`src/rtl/prog_counter_pkg.sv`:
```
// Shared types and default constants for the program counter block.
// The optional return-address stack is selected with PROG_COUNTER_RAS_EN.
package prog_counter_pkg;

    localparam int DEF_ADDR_W    = 8;
    localparam int DEF_RESET_VEC = 0;
    localparam int DEF_RAS_DEPTH = 4;

    typedef enum logic {
        RUN    = 1'b0,
        HALTED = 1'b1
    } state_t;

    typedef enum logic [2:0] {
        HOLD   = 3'd0,
        RET    = 3'd1,
        CALL   = 3'd2,
        JUMP   = 3'd3,
        BRANCH = 3'd4,
        INC    = 3'd5
    } sel_t;

endpackage

```
`src/rtl/prog_counter_ras.sv`:
```
// Return-address stack (module pc_ras): LIFO of DEPTH entries with full/empty flags.
// Only the occupancy count is reset; stale entries beyond it are never read.
module pc_ras #(
    parameter int DATA_W = 8,
    parameter int DEPTH  = 4
) (
    input  logic              clock,
    input  logic              reset,
    input  logic              push,
    input  logic              pop,
    input  logic [DATA_W-1:0] push_data,
    output logic [DATA_W-1:0] top,
    output logic              full,
    output logic              empty
);

    localparam int CW = $clog2(DEPTH + 1);
    localparam int IW = (DEPTH > 1) ? $clog2(DEPTH) : 1;

    logic [CW-1:0]     count;
    logic [IW-1:0]     wr_idx;
    logic [IW-1:0]     rd_idx;
    logic [DATA_W-1:0] mem [DEPTH];

    assign full   = (count == CW'(DEPTH));
    assign empty  = (count == '0);
    assign wr_idx = IW'(count);
    assign rd_idx = empty ? '0 : IW'(count - CW'(1));
    assign top    = mem[rd_idx];

    always_ff @(posedge clock or posedge reset) begin
        if (reset) begin
            count <= '0;
        end else if (push && !full) begin
            count <= count + CW'(1);
        end else if (pop && !empty) begin
            count <= count - CW'(1);
        end
    end

    always_ff @(posedge clock) begin
        if (push && !full) begin
            mem[wr_idx] <= push_data;
        end
    end

endmodule

```
`src/rtl/prog_counter.sv`:
```
// Program counter with halt, stall, jump, relative branch and optional call/return
// stack (define PROG_COUNTER_RAS_EN to build the stack and the ras_err flag).
module prog_counter
    import prog_counter_pkg::*;
#(
    parameter int ADDR_W    = DEF_ADDR_W,
    parameter int RESET_VEC = DEF_RESET_VEC,
    parameter int RAS_DEPTH = DEF_RAS_DEPTH
) (
    input  logic                     clock,
    input  logic                     reset,
    input  logic                     encerra,
    input  logic                     stall,
    input  logic                     jump,
    input  logic        [ADDR_W-1:0] jump_addr,
    input  logic                     branch,
    input  logic signed [ADDR_W-1:0] branch_off,
    input  logic                     call,
    input  logic                     ret,
    output logic        [ADDR_W-1:0] pc_out,
    output logic                     halted,
    output logic                     ras_err
);

    localparam logic [ADDR_W-1:0] RST_PC = ADDR_W'(RESET_VEC);

    state_t            state;
    state_t            state_next;
    sel_t              sel;
    logic [ADDR_W-1:0] pc_next;
    logic [ADDR_W-1:0] pc_inc;
    logic [ADDR_W-1:0] pc_branch;

    assign pc_inc    = pc_out + ADDR_W'(1);
    assign pc_branch = pc_out + $unsigned(branch_off);
    assign halted    = (state == HALTED);

`ifdef PROG_COUNTER_RAS_EN
    logic              push;
    logic              pop;
    logic              err_set;
    logic [ADDR_W-1:0] ras_top;
    logic              ras_full;
    logic              ras_empty;

    pc_ras #(
        .DATA_W (ADDR_W),
        .DEPTH  (RAS_DEPTH)
    ) u_ras (
        .clock     (clock),
        .reset     (reset),
        .push      (push),
        .pop       (pop),
        .push_data (pc_inc),
        .top       (ras_top),
        .full      (ras_full),
        .empty     (ras_empty)
    );

    always_ff @(posedge clock or posedge reset) begin
        if (reset) begin
            ras_err <= 1'b0;
        end else if (err_set) begin
            ras_err <= 1'b1;
        end
    end
`else
    // Without the stack, ret has no effect and the depth is irrelevant.
    logic unused_ras;
    assign unused_ras = ret ^ (RAS_DEPTH < 2);
    assign ras_err    = 1'b0;
`endif

    always_comb begin
        state_next = state;
        sel        = INC;
`ifdef PROG_COUNTER_RAS_EN
        push       = 1'b0;
        pop        = 1'b0;
        err_set    = 1'b0;
`endif
        if (state == HALTED) begin
            sel = HOLD;
        end else if (encerra) begin
            sel        = HOLD;
            state_next = HALTED;
        end else if (stall) begin
            sel = HOLD;
`ifdef PROG_COUNTER_RAS_EN
        end else if (ret) begin
            // Underflow falls back to a plain increment, not to call/jump.
            if (ras_empty) begin
                sel     = INC;
                err_set = 1'b1;
            end else begin
                sel = RET;
                pop = 1'b1;
            end
        end else if (call) begin
            sel = CALL;
            if (ras_full) begin
                err_set = 1'b1;
            end else begin
                push = 1'b1;
            end
`else
        end else if (call) begin
            sel = CALL;
`endif
        end else if (jump) begin
            sel = JUMP;
        end else if (branch) begin
            sel = BRANCH;
        end else begin
            sel = INC;
        end
    end

    always_comb begin
        pc_next = pc_out;
        case (sel)
            HOLD:   pc_next = pc_out;
`ifdef PROG_COUNTER_RAS_EN
            RET:    pc_next = ras_top;
`endif
            CALL:   pc_next = jump_addr;
            JUMP:   pc_next = jump_addr;
            BRANCH: pc_next = pc_branch;
            INC:    pc_next = pc_inc;
            default: pc_next = pc_out;
        endcase
    end

    always_ff @(posedge clock or posedge reset) begin
        if (reset) begin
            state  <= RUN;
            pc_out <= RST_PC;
        end else begin
            state  <= state_next;
            pc_out <= pc_next;
        end
    end

endmodule
```
`config.mk`:
```
export PLATFORM = ihp-sg13g2
export DESIGN_NAME = prog_counter
export DESIGN_NICKNAME = d
export VERILOG_FILES = /design/src/rtl/prog_counter_pkg.sv /design/src/rtl/prog_counter_ras.sv /design/src/rtl/prog_counter.sv
export SDC_FILE = /design/constraint.sdc
export NUM_CORES = 1
export LEC_CHECK = 0
export ABC_AREA = 1
export BUFFER_PORTS_ARGS = -buffer_cell sg13g2_buf_2
export CORE_AREA = 20 20 83 86
export CTS_BUF_LIST = sg13g2_buf_8
export DETAILED_ROUTE_END_ITERATION = 8
export DIE_AREA = 0 0 103 106
export GPL_TIMING_DRIVEN = 0
export PLACE_DENSITY = 0.66
export SYNTH_ARGS = -nofsm -noshare
export SYNTH_HDL_FRONTEND = slang
export SYNTH_SLANG_ARGS = --single-unit
export TNS_END_PERCENT = 1
```
`constraint.sdc`:
```
create_clock -name clock -period 1.7 [get_ports clock]
set_clock_uncertainty 0.15 [all_clocks]
set_input_delay 0 -clock clock [delete_from_list [all_inputs] [get_ports clock]]
set_output_delay 0 -clock clock [all_outputs]
set_load 0.05 [all_outputs]
```
* After elaboration in Yosys (flattened, before gate mapping)
Index checks and enable logic that the tools add are counted.
Word-level totals: input port bits 24, flip-flop bits (word level) 9, output and inout port bits 10
Cells by class: equal/unequal tests 4, mux-type cells 9, add/subtract/negate cells 2, reductions and logical operators 2
Operator list (number):
- 8-bit one-hot mux with 3 select lines | 1
- 3-bit two-way mux | 5
- 8-bit by 1-bit adder with 8-bit output (second input constant) | 1
- 8-bit adder | 1
- 3-bit by 2-bit == test with 1-bit output (second input constant) | 2
- 3-bit == test (second input constant) | 2
- 1-bit two-way mux | 3
- 3-bit nonzero test | 1
- 2-bit OR reduction | 1

* Logic depth before layout (Yosys ltp)
Gate-level depths: netlist (run 1).
depth after elaboration 9, depth in mapped cells 20, mapped depth without buffers 19

* Least setup slack after synthesis (run 1)
OpenSTA, ideal clock, no wires.
path type reg2reg, start point reg state, in the netlist halted, end point reg pc_out[7], clock period less this slack 1.742 ns, library setup time 0.118 ns, arrival 1.474 ns, path slack -0.042 ns, data required time 1.432 ns, stages on the path, launching flop included 21, path through dfrbpq_1 -> nor2_2 -> nand2_2 -> buf_4 -> nor3_2 -> nor2_1 -> o21ai_1 -> nand2_1 -> nand2_2 -> nand2_2 -> nand2_2 -> nand2_2 -> nand2_2 -> nand2_2 -> nand2_2 -> nand2_2 -> nand2_1 -> nand2_1 -> nand3_1 -> nand2_1 -> nand2_1
On the way: word-level cells in the longest chain between the ends 4, elaborated cells between the ends (all ways) 8, classes of those cells eq/ne (4); mux (2); reduce/logical (2)
RTL lines:
- start: declaration | line prog_counter.sv:27 | state_t state;
- start signal: assignment | line prog_counter.sv:139 | state <= state_next;
- 3-bit two-way mux * | line prog_counter.sv:82 | if (state == HALTED) begin
- 3-bit by 2-bit == test with 1-bit output | line prog_counter.sv:121 | case (sel)
- 2-bit OR reduction (no line)
- 8-bit one-hot mux with 3 select lines or 3-bit nonzero test (tied branches)
- end signal: assignment | line prog_counter.sv:140 | pc_out <= pc_next;
- end: declaration | line prog_counter.sv:20 | output logic [ADDR_W-1:0] pc_out,
Every way passes the cells marked *; elsewhere a longest branch is shown, timed or not. A chain may end at the register's enable or synchronous reset.

* Worst setup path after layout (run 1)
Same ends and word-level chain as after synthesis.

==> results of run 1 <==
-- report_power, final --
group          internal (mW)  switching (mW)
combinational         0.0526          0.0660
sequential             0.303         0.00996
clock                  0.132          0.0632
-- cell type report --
type / instances / area (um2) / area share, %
sequential: 9 / 443 / 19.9
clock buffer: 3 / 70.8 / 3.19
multi-input combinational: 86 / 811 / 36.5
inverter: 9 / 49.0 / 2.21
tie: 1 / 7.26 / 0.327
timing repair buffer: 83 / 789 / 35.5
clock inverter: 1 / 5.44 / 0.245
buffer: 3 / 45.4 / 2.04
-- per-layer routing --
metal	global-route usage [%]	vias up	share of wire, %
Metal3	7.08	22	40
Metal2	15.7	421	57
Metal5	0	-	0
Metal4	0	0	3.0
Metal1	-	534	-
-- logic make-up after synthesis --
logic type	count (synthesis)	synth area share [%]
compound gates	19	13.3
xor+xnor	1	1.09
buf+inv	12	6.42
flops	9	33.2
other cells	1	0.546
simple gates	66	45.5
-- stage by stage --
step                      std cells  setup slack, ns  total power, mW  hold slack [ns]
after floorplan                 108           0.0290            0.369          -0.0406
after global placement          139          0.00971            0.405           0.0442
after detailed placement        142           -0.192            0.409           0.0464
after CTS                       197          -0.0312            0.628          0.00634
after global routing            195           -0.201            0.649           0.0111
final                           195          -0.0519            0.627         -0.00515
-- layout by cell type (no fill, tap or decap), types with 2 or more instances in the layout --
cell           instances
dfrbpq_1               8
buf_1                 36
nor3_2                 2
nand2_1               23
buf_4                  2
nand3_1               16
buf_8                  4
inv_1                 10
nand2b_1               2
o21ai_1                7
nor2b_2                5
dlygate4sd3_1          8
nor2_2                 4
buf_2                 38
a21oi_1               10
nand2_2               11
-- critical path: cells and delay by family (launching register included) --
family | cells | cell delay [ns]
AOI/OAI and AO/OA | 1 | 0.12
and+or+nand+nor | 17 | 1.01
buffers and inverters | 2 | 0.16
DFF | 1 | 0.18
-- worst paths after layout --
path / depth (start not counted) / start / end / slack (ns)
setup / recovery: 20 / halted / pc_out[7] / -0.05
hold / removal: 4 / jump_addr[7] / pc_out[7] / -0.005
setup reg to reg: 20 / halted / pc_out[7] / -0.05
hold reg to reg: 2 / pc_out[7] / pc_out[7] / 0.16
max in group asynchronous: 4 / reset / pc_out[3] / 0.72
min in group asynchronous: 3 / reset / pc_out[7] / 0.34
-- flip-flops by register name (all words and copies together) (netlist names) --
signal / cells
halted: 1
pc_out: 8
-- repair_timing --
action | CTS | global route
endpoints found under the setup margin | 3 | 6
hold endpoints to repair | 8 | 0
setup buffers | 44 | 4
resized for setup | 9 | 9
hold buffers | 8 | 0
pin swaps | 7 | 10
==> metrics.md, run 1 <==
| Metric | Value |
|---|---|
| Dpl cell area | 1630 um2 |
| Warnings from Yosys | 1 |
| Die X | 103 um |
| Initial antenna violation count | 0 |
| CP Max Fanout | 3 |
| Clock-pin slew on the worst setup and hold paths | around 0.030 ns |
| Skew-Pair Late Insertion Delay | approximately 0.13 ns |
| Syn_area_per_cell | 12.3 um2 |
| Relative slew slack | between 80% and 90% |
| CP Capture Type | flop |
| Port bufs | 31 |
| Share of layout cells above drive strength 1 | 35.4% |
| Crit start category | flop |
| CTS tree | done |
| Top-count cell post-synth | nand2_1 |
| # Taps | 0 |
| First-pass GRT wire length | roughly 6400 um |
| Worst Path Required | between 1.5 and 2 ns |
| Metal4 WL post-DR | around 120 um |
| Die H | ~110 um |
| DRT antenna net count | 0 |
| Mapped Cells | 108 |
| Clock root cell | buf_8 |
| Core area | between 3000 and 4000 um2 |
| MaxCap Viol Count | 0 |
| # fillers | approximately 210 |
| Worst slew pin tran | between 0.3 and 0.4 ns |
| N_diodes | 0 |
| Worst Hold Margin | -0.00515 ns |
| Final Routed Wirelength | between 3000 and 4000 um |
| Tcrit/Tclk final | 103% |
| Seq cells post-synth | 9 |
| Yosys top cell area share | 33.2% |
| Design Area, Final | 2220 um2 |
| Netlist Area Pre-Place | 1330 um2 |
| Leak | approximately 110 nW |
| Slowest cell on crit path | dfrbpq_2 |
| Setup violations, final | 3 |
| Max-slew violations | 0 |
| Row count | 16 |
| DP HPWL | 2630 um |
| Status | finished with violations |
| Min Tclk post-route | ~1.8 ns |
| Setup tns final | -0.102 ns |
| Routed Metal2 length | 2190 um |
| Largest net degree at the start of global routing | 9 |
| Most frequent cells after synthesis | nand2_1 (24), nand3_1 (16), a21oi_1 (11) |
| Maximum clock rate | 571 MHz |
| Initial Util | 35.2% |
| Synth Net Count | between 100 and 150 |
| Area Overhead vs Synth | 67.2% |
| Remaining Overflow, GRT | 0 |
| Max stage delay on crit path | between 0.15 and 0.2 ns |
| HP Class | input port to flop |
| Avg WL per Cell | about 20 um |
| Vias in the first global route | about 1000 |
| Ys flop type | dfrbpq_1 |
| CP Cell Sequence | nor2_2 > nand2_2 > buf_8 > buf_16 > nor3_2 > nor2_2 > o21ai_1 > nand2_1 > nand2_2 > nand2_2 > nand2_2 > nand2_2 > nand2_2 > nand2_2 > nand2_2 > nand2_2 > nand3_1 > nand3_1 > nand2_1 > nand2_1 |
| Cell variety after synth | 19 |
| Metal3 WL post-DR | around 1500 um |
| Crit path arrival time | 1.61 ns |
| Pwr per Cell Area | about 280 nW/um2 |
| Io pins | 34 |
| Post-synthesis sequential area ratio | about a third |
| CTS sink cnt | 9 |
| Gpl congestion | roughly 0.53 |
| All-Layer GR Usage | under 10% |
| Most Frequent Cell on Critical Path | nand2_2 |
| Clock Tree Buf Depth | 2 |
| Final #Nets | 220 |
| Drt via density | between 5 and 6 |
| Core occupancy in the finished layout | 58.8% |
| Failing checks | hold timing, setup timing |
| Setup WS post-layout | -0.0519 ns |
| Top cells by area, synth | dfrbpq_1 (33%), nand2_1 (13%), nand3_1 (11%), nand2_2 (8.2%), a21oi_1 (7.5%) |
| Worst vdd rail ir drop | just over 0.01 V |
| H-tree depth | 1 |
| Crit path kind | flop to flop |
| Num CTS Buffers | 3 |
| Drt drc | 0 |
| Via count | ~980 |
| Final Hold Vio Count | 1 |
| RSZ-0062 raised after global routing | true |
| Max-fanout violation count | 0 |
| Die area | approximately 11000 um2 |
| Detailed-router iteration count before antenna repair | 4 |
| First DRT Iteration DRCs | about 110 |
| Cell accounting for the most synthesized area | dfrbpq_1 |
(Power assumes the default switching activity.)
==> run 2: changes to the inputs <==
--- a/config.mk
+++ b/config.mk
@@ -12,6 +12,7 @@
 export DETAILED_ROUTE_END_ITERATION = 8
 export DIE_AREA = 0 0 103 106
 export GPL_TIMING_DRIVEN = 0
+export HOLD_SLACK_MARGIN = 0.02
 export PLACE_DENSITY = 0.66
 export SYNTH_ARGS = -nofsm -noshare
 export SYNTH_HDL_FRONTEND = slang
==> metrics.md, run 2 (synthesis results as in run 1) <==
| Metric | Value |
|---|---|
| Num CTS Buffers | 3 |
| Clock power frac | between 30% and 40% |
| Initial Util | 35.2% |
| Area Overhead vs Synth | 68.4% |
| Max-slew violations | 0 |
| Die area | around 11000 um2 |
| Largest net degree at the start of global routing | 9 |
| Clock root cell | buf_8 |
| Flip-flop and latch area | between 400 and 500 um2 |
| Core area | 3770 um2 |
| Combinational power share | approximately a fifth |
| DRT antenna net count | 0 |
| Port bufs | 31 |
| Pwr per Cell Area | between 200 and 300 nW/um2 |
| N_diodes | 0 |
| Fin cells | 196 |
| CP Capture Type | flop |
| Leak | roughly 110 nW |
| Initial antenna violation count | 0 |
| Io pins | 34 |
| First-pass GRT wire length | approximately 6500 um |
| Routed Metal2 length | 2180 um |
| Slowest cell on crit path | dfrbpq_2 |
| Gpl congestion | roughly 0.53 |
| First DRT Iteration DRCs | 79 |
| Crit path kind | flop to flop |
| Setup violations, final | 3 |
| Top reg by flops | pc_out |
| Max stage delay on crit path | between 0.15 and 0.2 ns |
| Failing checks | setup timing |
| Most frequent cells in the layout | buf_2 (38), buf_1 (36), nand2_1 (23), nand3_1 (16), nand2_2 (11) |
| H-tree depth | 1 |
| # Taps | 0 |
| Max-fanout violation count | 0 |
| Largest register FFs | 8 |
| Area of the multi-input gates | between 800 and 900 um2 |
| Clock-pin slew on the worst setup and hold paths | around 0.030 ns |
| Worst slew pin tran | roughly 0.36 ns |
| CTS tree | done |
| Switching Share | 22.2% |
| # fillers | roughly 220 |
| Most Frequent Cell on Critical Path | nand2_2 |
| Worst Path Required | 1.56 ns |
| Switching Power | around 0.14 mW |
| Relative slew slack | 85.7% |
| Final Routed Wirelength | approximately 3900 um |
| Final Hold Vio Count | 0 |
| Total Power | 0.628 mW |
| Tcrit/Tclk final | 103% |
| CTS sink cnt | 9 |
| MaxCap Viol Count | 0 |
| Min Tclk post-route | 1.75 ns |
| Via count | 983 |
| Row count | 16 |
| Crit path arrival time | about 1.6 ns |
| Die H | 106 um |
| Maximum clock rate | 572 MHz |
| DP HPWL | between 2000 and 3000 um |
| Drt drc | 0 |
| Setup tns final | -0.110 ns |
| CP Max Fanout | 3 |
| Status | finished with violations |
| Skew-Pair Late Insertion Delay | between 0.1 and 0.15 ns |
| All-Layer GR Usage | approximately 5.4% |
| Die X | 103 um |
| Remaining Overflow, GRT | 0 |
| Metal3 WL post-DR | around 1500 um |
| Internal power | 0.489 mW |
| CP Cell Sequence | nor2_2 > nand2_2 > buf_8 > buf_16 > nor3_2 > nor2_2 > o21ai_1 > nand2_1 > nand2_2 > nand2_2 > nand2_2 > nand2_2 > nand2_2 > nand2_2 > nand2_2 > nand2_2 > nand3_1 > nand3_1 > nand2_1 > nand2_1 |
| Final #Nets | 221 |
| Metal4 WL post-DR | between 150 and 200 um |
| Dpl cell area | ~1600 um2 |
| Crit start category | flop |
| Drt via density | around 5.0 |
| Share of layout cells above drive strength 1 | about a third |
| Worst vdd rail ir drop | 0.0102 V |
| Setup WS pre-CTS | -0.192 ns |
| Post-Place Cells | ~140 |
| Seq pwr share | 49.8% |
| HP Class | input port to flop |
| RSZ-0062 raised after global routing | true |
| Avg WL per Cell | about 20 um |
| Vias in the first global route | 1035 |
| Commonest non-fill, non-tap cell in the layout | buf_2 |
| Detailed-router iteration count before antenna repair | 4 |
| Clock Tree Buf Depth | 2 |
| Design Area, Final | between 2000 and 2500 um2 |
| Setup WS post-layout | -0.0484 ns |
## run 2: area by class of cell
cell class                      count  area share (%)
Buffer                              3            2.03
Multi-Input combinational cell     86            36.3
Clock buffer                        3            3.16
Clock inverter                      1           0.243
Timing Repair Buffer               84            36.0
Inverter                            9            2.19
Sequential cell                     9            19.8
Tie cell                            1           0.324
## run 2: through the flow
step	hold WS (ns)	utilization (%)
final	0.0240	59.3
after CTS	0.0208	59.1
after floorplan	-0.0406	-
after global placement	0.0442	42.7
after detailed placement	0.0464	43.3
after global routing	0.0646	59.3
## run 2: power groups by stage
stage | combinational, mW | sequential, mW | clock [mW]
after floorplan | 0.0307 | 0.339 | 0
after CTS | 0.117 | 0.313 | 0.200
after global placement | 0.0904 | 0.314 | 0
final | 0.120 | 0.313 | 0.195
after detailed placement | 0.0936 | 0.315 | 0
after global routing | 0.129 | 0.315 | 0.207
## run 2: final timing paths
kind | startpoint | to | slack, ns | depth (start not counted)
worst max-delay path | halted | pc_out[7] | -0.05 | 20
worst min-delay path | branch_off[0] | pc_out[0] | 0.02 | 5
worst max register to register | halted | pc_out[7] | -0.05 | 20
worst min register to register | pc_out[7] | pc_out[7] | 0.17 | 2
max in group asynchronous | reset | pc_out[3] | 0.72 | 4
min in group asynchronous | reset | pc_out[7] | 0.34 | 3
## run 2: worst max-delay path, delay by kind of cell, from the launching register on
| kind | cells | cell delay [ns] |
|---|---|---|
| and+or+nand+nor | 17 | 1.02 |
| DFF | 1 | 0.18 |
| buffers and inverters | 2 | 0.16 |
| AOI/OAI and AO/OA | 1 | 0.12 |
## run 2: timing repair
action	in CTS	in global routing
hold buffers	9	0
setup endpoints to repair	3	6
hold endpoints to repair	9	0
setup buffers	44	4
resized for setup	9	9
pin swaps	7	10
## run 2: metal layers
layer	global-route usage [%]	part of all wire, %	up-vias
Metal3	7.14	40	27
Metal5	0	0	-
Metal4	0	3.9	0
Metal2	15.7	56	420
Metal1	-	-	536
==> run 3: changes to the inputs <==
--- a/config.mk
+++ b/config.mk
@@ -5,15 +5,15 @@
 export SDC_FILE = /design/constraint.sdc
 export NUM_CORES = 1
 export LEC_CHECK = 0
-export ABC_AREA = 1
 export BUFFER_PORTS_ARGS = -buffer_cell sg13g2_buf_2
-export CORE_AREA = 20 20 83 86
+export CORE_MARGIN = 20
+export CORE_UTILIZATION = 42
 export CTS_BUF_LIST = sg13g2_buf_8
 export DETAILED_ROUTE_END_ITERATION = 8
-export DIE_AREA = 0 0 103 106
 export GPL_TIMING_DRIVEN = 0
 export HOLD_SLACK_MARGIN = 0.02
-export PLACE_DENSITY = 0.66
+export PLACE_DENSITY = 0.77
+export SLEW_MARGIN = 20
 export SYNTH_ARGS = -nofsm -noshare
 export SYNTH_HDL_FRONTEND = slang
 export SYNTH_SLANG_ARGS = --single-unit
==> constraint.sdc (replaced) <==
create_clock -name clock -period 1.5 [get_ports clock]
set_clock_uncertainty 0.15 [all_clocks]
set_input_delay 0 -clock clock [delete_from_list [all_inputs] [get_ports clock]]
set_output_delay 0 -clock clock [all_outputs]
set_load 0.05 [all_outputs]
==> metrics.md, run 3 <==
| Metric | Value |
|---|---|
| Clock root cell | buf_8 |
| Relative slew slack | 90.2% |
| Most used routing layer | Metal2 |
| Leak | between 90 and 100 nW |
| CP Capture Type | flop |
| All-Layer GR Usage | ~6.4% |
| Post-synthesis sequential area ratio | 24.6% |
| RSZ-0062 raised after global routing | true |
| Core occupancy in the finished layout | between 60% and 70% |
| Mapped Cells | roughly 150 |
| Crit path kind | flop to flop |
| Clock Tree Buf Depth | 2 |
| Metal3 WL post-DR | between 2000 and 2500 um |
| N_diodes | 0 |
| Yosys top cell area share | approximately 25% |
| Worst Hold Margin | roughly 0.10 ns |
| Clock-pin slew on the worst setup and hold paths | about 0.020 ns |
| Setup violations, final | 5 |
| Largest register FFs | 8 |
| Die area | roughly 11000 um2 |
| Initial antenna violation count | 0 |
| Worst reg2reg setup slack | -0.45 ns |
| Tcrit/Tclk final | 130% |
| Max-fanout violation count | 0 |
| Syn_area_per_cell | 12.2 um2 |
| Crit start category | flop |
| Commonest non-fill, non-tap cell in the layout | buf_2 |
| Area Overhead vs Synth | 42.6% |
| Final #Nets | 242 |
| Detailed-router iteration count before antenna repair | 4 |
| Top-count cell post-synth | nand2_1 |
| # Taps | 0 |
| Share of layout cells above drive strength 1 | 25.3% |
| Worst slew pin tran | roughly 0.25 ns |
| HP Class | input port to flop |
| Cell variety after synth | 32 |
| Seq cells post-synth | 9 |
| Num CTS Buffers | 3 |
| Cell accounting for the most synthesized area | dfrbpq_1 |
| DRT antenna net count | 0 |
| CTS sink cnt | 9 |
| GR Util Metal3 | 9.79% |
| Final Routed Wirelength | 5050 um |
| Vias in the first global route | ~1300 |
| Largest net degree at the start of global routing | 9 |
| Worst Path Required | ~1.3 ns |
| # fillers | around 240 |
| Status | finished with violations |
| Remaining Overflow, GRT | 0 |
| GR Metal2 Demand/Resource | 16.6% |
| Most frequent cells after synthesis | nand2_1 (23), o21ai_1 (20), inv_1 (12) |
| Gpl congestion | around 0.53 |
| Drt via density | roughly 6 |
| MaxCap Viol Count | 0 |
| Routed Metal2 length | 2570 um |
| Die H | around 110 um |
| First-pass GRT wire length | 7930 um |
| Final Hold Vio Count | 0 |
| Port bufs | 30 |
| CTS tree | done |
| Die X | approximately 110 um |
| Row count | 16 |
| Top reg by flops | pc_out |
| Most frequent cells in the layout | buf_2 (34), buf_1 (23), nand2_1 (22), o21ai_1 (20), inv_1 (13) |
| CP Max Fanout | 5 |
| Crit path arrival time | about 1.8 ns |
| Worst vdd rail ir drop | 0.00287 V |
| Failing checks | setup timing |
| Initial Util | between 40 and 50% |
| Via count | approximately 1300 |
| Warnings from Yosys | 1 |
| Maximum clock rate | 514 MHz |
| Pwr per Cell Area | 296 nW/um2 |
| Ys flop type | dfrbpq_1 |
| Skew-Pair Late Insertion Delay | between 0.1 and 0.15 ns |
| Metal4 WL post-DR | between 300 and 400 um |
| GRT Metal4 Usage | less than 1% |
| Max-slew violations | 0 |
| First DRT Iteration DRCs | 122 |
| Top cells by area, synth | dfrbpq_1 (25%), o21ai_1 (10%), nand2_1 (9.3%), a221oi_1 (4.9%), a21oi_1 (4.6%) |
| Synth Net Count | 171 |
| Io pins | 34 |
| Drt drc | 0 |
| DP HPWL | 3800 um |
| Netlist Area Pre-Place | approximately 1800 um2 |
| Min Tclk post-route | ~2 ns |
| Setup WS post-layout | -0.446 ns |
| Core area | between 3000 and 4000 um2 |
| H-tree depth | 1 |
| Setup WS pre-CTS | -0.666 ns |
| Avg WL per Cell | about 23 um |
## run 3: changes by cell type in the layout (fill, tap and decap cells not counted), sizes merged, moves of 3 or more
cell	before	now
a21o	1	5
a221oi	0	6
a22oi	0	5
and3	0	3
buf	81	66
inv	10	13
nand2	34	23
nand3	16	8
nand4	0	5
nor2	5	10
nor2b	6	1
o21ai	7	20
or2	0	4
## run 3: worst paths after layout
check                              startpoint   endpoint  cells past startpoint
max in group asynchronous               reset  pc_out[5]                      4
worst min register to register      pc_out[7]  pc_out[7]                      2
min in group asynchronous               reset  pc_out[7]                      3
worst min-delay path            branch_off[6]  pc_out[6]                      4
worst max register to register         halted  pc_out[7]                     12
worst max-delay path                   halted  pc_out[7]                     12
## run 3: cells by family (layout without fill, tap and decap cells)
| group | Yosys count | after routing | synth area share (%) |
|---|---|---|---|
| flops | 9 | 9 | 24.6 |
| buf+inv | 19 | 89 | 9.22 |
| compound gates | 48 | 48 | 28.6 |
| simple gates | 67 | 67 | 33.2 |
| mux | 2 | 2 | 3.14 |
| other cells | 1 | 1 | 0.405 |
| xor+xnor | 1 | 1 | 0.811 |
## run 3: what timing repair did
| item | in CTS | in global routing |
|---|---|---|
| resized for setup | 9 | 5 |
| hold endpoints to repair | 10 | 0 |
| gates cloned | 0 | 0 |
| pin swaps | 13 | 9 |
| endpoints found under the setup margin | 5 | 5 |
| setup buffers | 13 | 7 |
| hold buffers | 10 | 0 |
## run 3: critical path: stages (launching register included)
cell      delay (ns)
dfrbpq_2        0.18
nor3_2          0.14
and3_2          0.21
buf_8           0.09
a21oi_2         0.05
a221oi_1        0.15
buf_2           0.14
buf_8           0.08
o21ai_1         0.06
a221oi_1        0.15
o21ai_1         0.13
a21o_1          0.14
a221oi_1        0.14
## run 3: layout make-up
type	instances	area, um2	share of cell area, %
Multi-Input combinational cell	118	1200	46.9
Timing Repair Buffer	67	686	26.9
Sequential cell	9	445	17.4
Buffer	6	76.2	2.99
Clock buffer	3	70.8	2.77
Inverter	12	65.3	2.56
Tie cell	1	7.26	0.284
Clock inverter	1	5.44	0.213
## run 3: power by group
part | switching, mW | internal (mW)
logic | 0.117 | 0.0851
registers | 0.0121 | 0.333
clock network | 0.0606 | 0.149
## run 3: metrics by stage
step	power (mW)	setup TNS (ns)	cells	cell area, um2
after floorplan	0.448	-1.08	147	1790
after global placement	0.501	-1.30	177	2070
after detailed placement	0.513	-2.53	186	2130
after CTS	0.747	-1.71	213	2550
after global routing	0.789	-2.12	217	2550
final	0.756	-1.56	217	2550
## run 3: metal layers
layer   share of wire, %  vias to the layer above
Metal1                 -                      678
Metal5                 0                        -
Metal3                42                       66
Metal4               6.9                        0
Metal2                51                      578
